### src/rtl/obc_dct_sequencer.sv
// Shared scheduler for the 16-point OBC distributed-arithmetic DCT: captures one
// frame, serialises it LSB-first as ROM addresses and drives the accumulator strobes.
//
// Handshakes: a transfer happens on a rising edge where valid && ready are both 1.
// The producer holds in_valid/in_data until it sees in_ready. The sequencer holds
// out_valid until it sees out_ready. Neither ready depends combinationally on its valid.
module obc_dct_sequencer #(
  parameter int N     = 32,
  parameter int P     = 16,
  parameter int CNT_W = 5,
  parameter int FC_W  = 8
) (
  input  logic             clk,
  input  logic             rst,
  input  logic             in_valid,
  output logic             in_ready,
  input  logic [P*N-1:0]   in_data,
  output logic [P-1:0]     bit_vec,
  output logic [CNT_W-1:0] bit_idx,
  output logic             acc_clr,
  output logic             acc_en,
  output logic             acc_sub,
  output logic             out_valid,
  input  logic             out_ready,
  output logic             busy,
  output logic [FC_W-1:0]  frame_cnt
);

  typedef enum logic [1:0] {IDLE, LOAD, RUN, DONE} state_t;

  state_t           state, state_nxt;
  logic [N-1:0]     sr [P];
  logic [CNT_W-1:0] idx_r;
  logic [FC_W-1:0]  fc_r;
  logic             accept;
  logic             last_bit;

  assign accept   = in_valid && (state == IDLE);
  assign last_bit = (idx_r == CNT_W'(N - 1));

  always_comb begin
    state_nxt = state;
    case (state)
      IDLE: if (accept) state_nxt = LOAD;
      LOAD: state_nxt = RUN;
      RUN:  if (last_bit) state_nxt = DONE;
      DONE: if (out_ready) state_nxt = IDLE;
      default: state_nxt = IDLE;
    endcase
  end

  always_ff @(posedge clk) begin
    if (rst) begin
      state <= IDLE;
      idx_r <= '0;
      fc_r  <= '0;
      for (int k = 0; k < P; k++) sr[k] <= '0;
    end else begin
      state <= state_nxt;
      case (state)
        IDLE: begin
          if (accept) begin
            idx_r <= '0;
            for (int k = 0; k < P; k++) sr[k] <= in_data[k*N +: N];
          end
        end
        RUN: begin
          // Shift right so bit 0 of each register is always the current bit.
          for (int k = 0; k < P; k++) sr[k] <= sr[k] >> 1;
          idx_r <= last_bit ? '0 : idx_r + 1'b1;
        end
        DONE: if (out_ready) fc_r <= fc_r + 1'b1;
        default: ;
      endcase
    end
  end

  // All outputs decode from registered state only.
  always_comb begin
    in_ready  = 1'b0;
    busy      = 1'b1;
    acc_clr   = 1'b0;
    acc_en    = 1'b0;
    acc_sub   = 1'b0;
    out_valid = 1'b0;
    bit_vec   = '0;
    case (state)
      IDLE: begin
        in_ready = 1'b1;
        busy     = 1'b0;
      end
      LOAD: begin
        acc_clr = 1'b1;
        for (int k = 0; k < P; k++) bit_vec[k] = sr[k][0];
      end
      RUN: begin
        acc_en  = 1'b1;
        acc_sub = last_bit;
        for (int k = 0; k < P; k++) bit_vec[k] = sr[k][0];
      end
      DONE: out_valid = 1'b1;
      default: ;
    endcase
  end

  assign bit_idx   = idx_r;
  assign frame_cnt = fc_r;

endmodule

### config.mk
export PLATFORM = asap7
export DESIGN_NAME = obc_dct_sequencer
export DESIGN_NICKNAME = d
export VERILOG_FILES = /design/src/rtl/obc_dct_sequencer.sv
export SDC_FILE = /design/constraint.sdc
export NUM_CORES = 1
export LEC_CHECK = 0
export ABC_AREA = 1
export BUFFER_PORTS_ARGS = -buffer_cell BUFx2_ASAP7_75t_R
export CAP_MARGIN = 20
export CORE_AREA = 1.5 1.5 28.1 28.3
export CORNER = TC
export CTS_BUF_LIST = BUFx4_ASAP7_75t_R BUFx8_ASAP7_75t_R
export DETAILED_ROUTE_END_ITERATION = 8
export DIE_AREA = 0 0 29.6 29.8
export PLACE_DENSITY_LB_ADDON = 0.12
export SLEW_MARGIN = 10
export SYNTH_ARGS = -nofsm -noshare
export SYNTH_HDL_FRONTEND = slang
export SYNTH_SLANG_ARGS = --single-unit
### constraint.sdc
# times in ps, capacitances in fF
create_clock -name clk -period 820 [get_ports clk]
set_input_delay 123 -clock clk [delete_from_list [all_inputs] [get_ports clk]]
set_output_delay 123 -clock clk [all_outputs]
set_load 10 [all_outputs]
# After elaboration in Yosys (flattened, before gate mapping)
# Memories as Yosys holds them, arrays and structs flattened.
# Cells that the tools add are included.
# classes
bitwise,32
n_mux,54
n_addsub,2
eq_ne,7
reduce_logical,7
# ops
operator,n
32-bit 2-to-1 mux,32
1-bit bitwise OR,32
16-bit 2-to-1 mux,1
1-bit 2-to-1 mux,14
5-bit 2-to-1 mux,2
5-bit case mux with 2 select lines,1
"8-bit by 1-bit adder with 8-bit output, second input constant",1
2-bit case mux with 4 select lines,1
2-bit 2-to-1 mux,3
"2-bit inequality test, second input constant",3
"5-bit by 1-bit adder with 5-bit output, second input constant",1
"5-bit == test, second input constant",1
"2-bit == test, second input constant",2
2-bit AND reduction,2
3-bit AND reduction,1
"2-bit by 1-bit == test with 1-bit output, second input constant",1
2-bit zero test,1
2-bit nonzero test,1
2-bit OR reduction,1
1-bit logical AND,1
# totals
word_cells,106
output_inout_bits,35
register_bits,15
memories,1
in_bits,516
ram_bits,512
# memory_table
memory,words,word_bits,read_ports,rd_clocked_by_memory_dff,wr,line_no,source
sr,16,32,16,0,16,32,logic [N-1:0] sr [P];

# Depth between registers and ports, before layout
# depth
word_depth,8
depth_mapped,10
ltp_nobuf,6

# Worst setup path after synthesis
# Ideal clock, no wire load.
# synth_path
kind,flip-flop to output port
from,register state[1]
to,output bit_vec[10]
path_slack_ps,394.6
required_time_ps,697.0
stages_incl_launch_ff,7
n_path_buf,2
arrival_ps,302.4
cell_sequence,DFFHQNx1 -> BUFx3 -> INVx2 -> NOR2x1 -> NOR2x1 -> BUFx2 -> NOR2x1
# synth_via
elab_chain_len,3
elab_cells_between_ends,4
cone_classes,eq/ne: 2; mux: 1; reduce/logical: 1
# synth_rtl
item,line_no,source
start: declaration,31,"state_t state, state_nxt;"
start signal: assignment,59,state <= state_nxt;
2-bit == test or 2-bit by 1-bit == test with 1-bit output (tied branches),87,case (state)
2-bit OR reduction (no source line) *,--,
16-bit 2-to-1 mux *,--,
end: declaration,18,"output logic [P-1:0] bit_vec,"
# Every way passes the cells marked *; elsewhere a longest branch is shown, timed or not.

==> results.cfg <==
[run_status]
status = complete, but fails checks
violations = max-slew violations

[floorplanning]
start_util_pct = 63.7
rows = 98
pin_count = 551
die_w_um = 29.6
die_y_um = 29.8
core_um2 = 703
die-area_um2 = 882

[synth]
synth_comb_area_leader = simple AND/OR/NAND/NOR gates
synthArstFlopShare_pct = 0
postSynthCellCount = 3394
yosys.area_share.simple_pct = 52.0
synthAdderAreaFrac_pct = 0
synth_nets = 3910
avgSynthCellArea_um2 = 0.132
synth_ff_type = DFFHQNx1
synth_compound_gate_area_share_pct = 6.01
synth_area_um2 = 448
ys_types = 25
synthXorXnorAreaFrac_pct = 0
synth-seq-cells = 527
synth_warnings = 1
ys_seq_area_share_pct = 34.3

[hold_path]
hold_class = reg -> reg

[detailed_routing]
drc_errors = 0
vias = 30600
drt_iter0_drc = 882
wl_per_cell_um = 2.47
viasPerCell = 7.59
drt-total-wl_um = 9960
drtAntennaViolNets = 0
drtPass1Iterations = 7

[sta]
skew_ps = 5.85
tns_ps = 0
setup_viol = 0
rsz0062_at_grt = false
tightest_slew_ps = 447
fmax_mhz = 1830
finalMaxSlewViolations = 52
finalHoldViolations = 0
period_share_pct = 66.6
max_slew_margin_pct = -39.8
period_minus_slack_ps = 546

[clocking]
clock-sinks = 527
cts_tree = done
postCtsSetupBuffers = 0
numCtsBuffers = 67
worstSkewPairLatency_ps = 89
cts_max_path_buffers = 3
cts.repair.resized = 0
h-tree-depth = 3
clk_pin_slew_worst_paths_ps = 15
hold_buffers = 0
cts_root_buf = BUFx8

[finish]
nets = 4263
drive_gt1_share_pct = 24.7
num_antenna_cells = 0
final_cell_mix = 726 x NAND2x1, 714 x NAND3x1, 565 x OR3x1, 549 x BUFx2, 527 x DFFHQNx1
n_fill_cell = 3484
area_delta_synth_final_pct = 10.9
layout_commonest_cell = NAND2x1

[critical_path]
worstPathArrival_ps = 618
cp-end-kind = flop
cp.required_ps = 892
start_kind = flop
cp_max_fo = 120
rrSetupSlack_ps = 274
path_class = reg -> reg

[power]
power.total_mw = 2.01
ir_worst_vdd_mv = 2.37
power_density_mw_per_mm2 = 4050
p_leak_nw = 406

[global_route]
grt_pass1_vias = 29000
grt.overflow.total = 0
top_usage_layer = M2
grt_pass1_wl_um = 15300
use_m4_pct = 4.94
grt_max_degree = 216
use_m2_pct = 30.2
track_usage_pct = 13.1
use_m3_pct = 24.7

[placement]
dp.final_hpwl_um = 6710
gp_congestion = 0.559
io_buffer_count = 550

[run]
maxCapViolCount = 0
-- worst max-delay path: stages (launching register included) --
cell and delay (ps):
DFFHQNx1 79, INVx2 25, NAND2x1 19, BUFx6f 38, BUFx10 58, BUFx24 29, BUFx24 68, OR3x1 60
NAND3x1 19
-- synth_stat cells, types with 10 or more instances --
cell	n	area, µm²
OAI21x1	10	1.17
AOI21x1	11	1.28
NOR2x1	44	3.85
NAND3x1	714	115
OA21x2	224	22.9
AO21x1	13	1.14
OR3x1	565	49.4
BUFx3	10	0.875
NAND2x1	726	63.5
BUFx2	272	19.8
INVx1	236	10.3
DFFHQNx1	527	154
BUFx6f	21	3.06
-- power breakdown --
part,switching [mW],internal (mW),total [mW]
Combinational,0.276,0.160,0.437
Sequential,0.0327,0.877,0.910
Clock,0.274,0.391,0.666
Total,0.583,1.43,2.01
-- state kept, by name, indices dropped and copies added, names as in the netlist --
register and flops:
bit_idx 5, sr 512, frame_cnt 8, state 2
-- final timing paths --
check / endpoint / from / depth (start not counted)
hold / removal: sr[0][415] / sr[0][415] / 1
setup reg to reg: sr[0][309] / state[1] / 8
hold reg to reg: sr[0][415] / sr[0][415] / 1
setup / recovery: sr[0][309] / state[1] / 8
-- per-stage QoR --
step | instance area (µm²) | std cells | setup WS (ps) | utilization, % | hold WS (ps)
5_1_grt | 497 | 4035 | 259 | 70.7 | 50.5
3_5_place_dp | 476 | 3915 | 324 | 67.7 | 53.5
6_report | 497 | 4035 | 274 | 70.7 | 53.5
4_1_cts | 493 | 4026 | 274 | 70.1 | 51.3
3_3_place_gp | 475 | 3913 | 333 | 67.6 | 53.3
2_1_floorplan | 448 | 3394 | 395 | - | 51.1
-- cell type report --
type | count | area (µm²) | area share (%)
inverter | 239 | 10.5 | 2.11
clock buffer | 108 | 16.9 | 3.41
clock inverter | 3 | 0.190 | 0.0382
timing repair buffer | 589 | 48.7 | 9.80
sequential | 527 | 154 | 30.9
tap | 246 | 7.17 | 1.44
multi-input combinational | 2323 | 260 | 52.3
-- kinds of logic after synthesis --
| family | Yosys count |
|---|---|
| AOI/OAI and AO/OA | 261 |
| buffers and inverters | 544 |
| DFF | 527 |
| and+or+nand+nor | 2062 |
-- routing by layer --
| layer | vias up | wire length, µm |
|---|---|---|
| M1 | 11900 | - |
| M2 | 16200 | 3460 |
| M3 | 1973 | 4580 |
| M4 | 448 | 1320 |
| M5 | 14 | 598 |
| M6 | 12 | 0 |
| M7 | - | 0 |
Power figures use the tool's default switching activity.
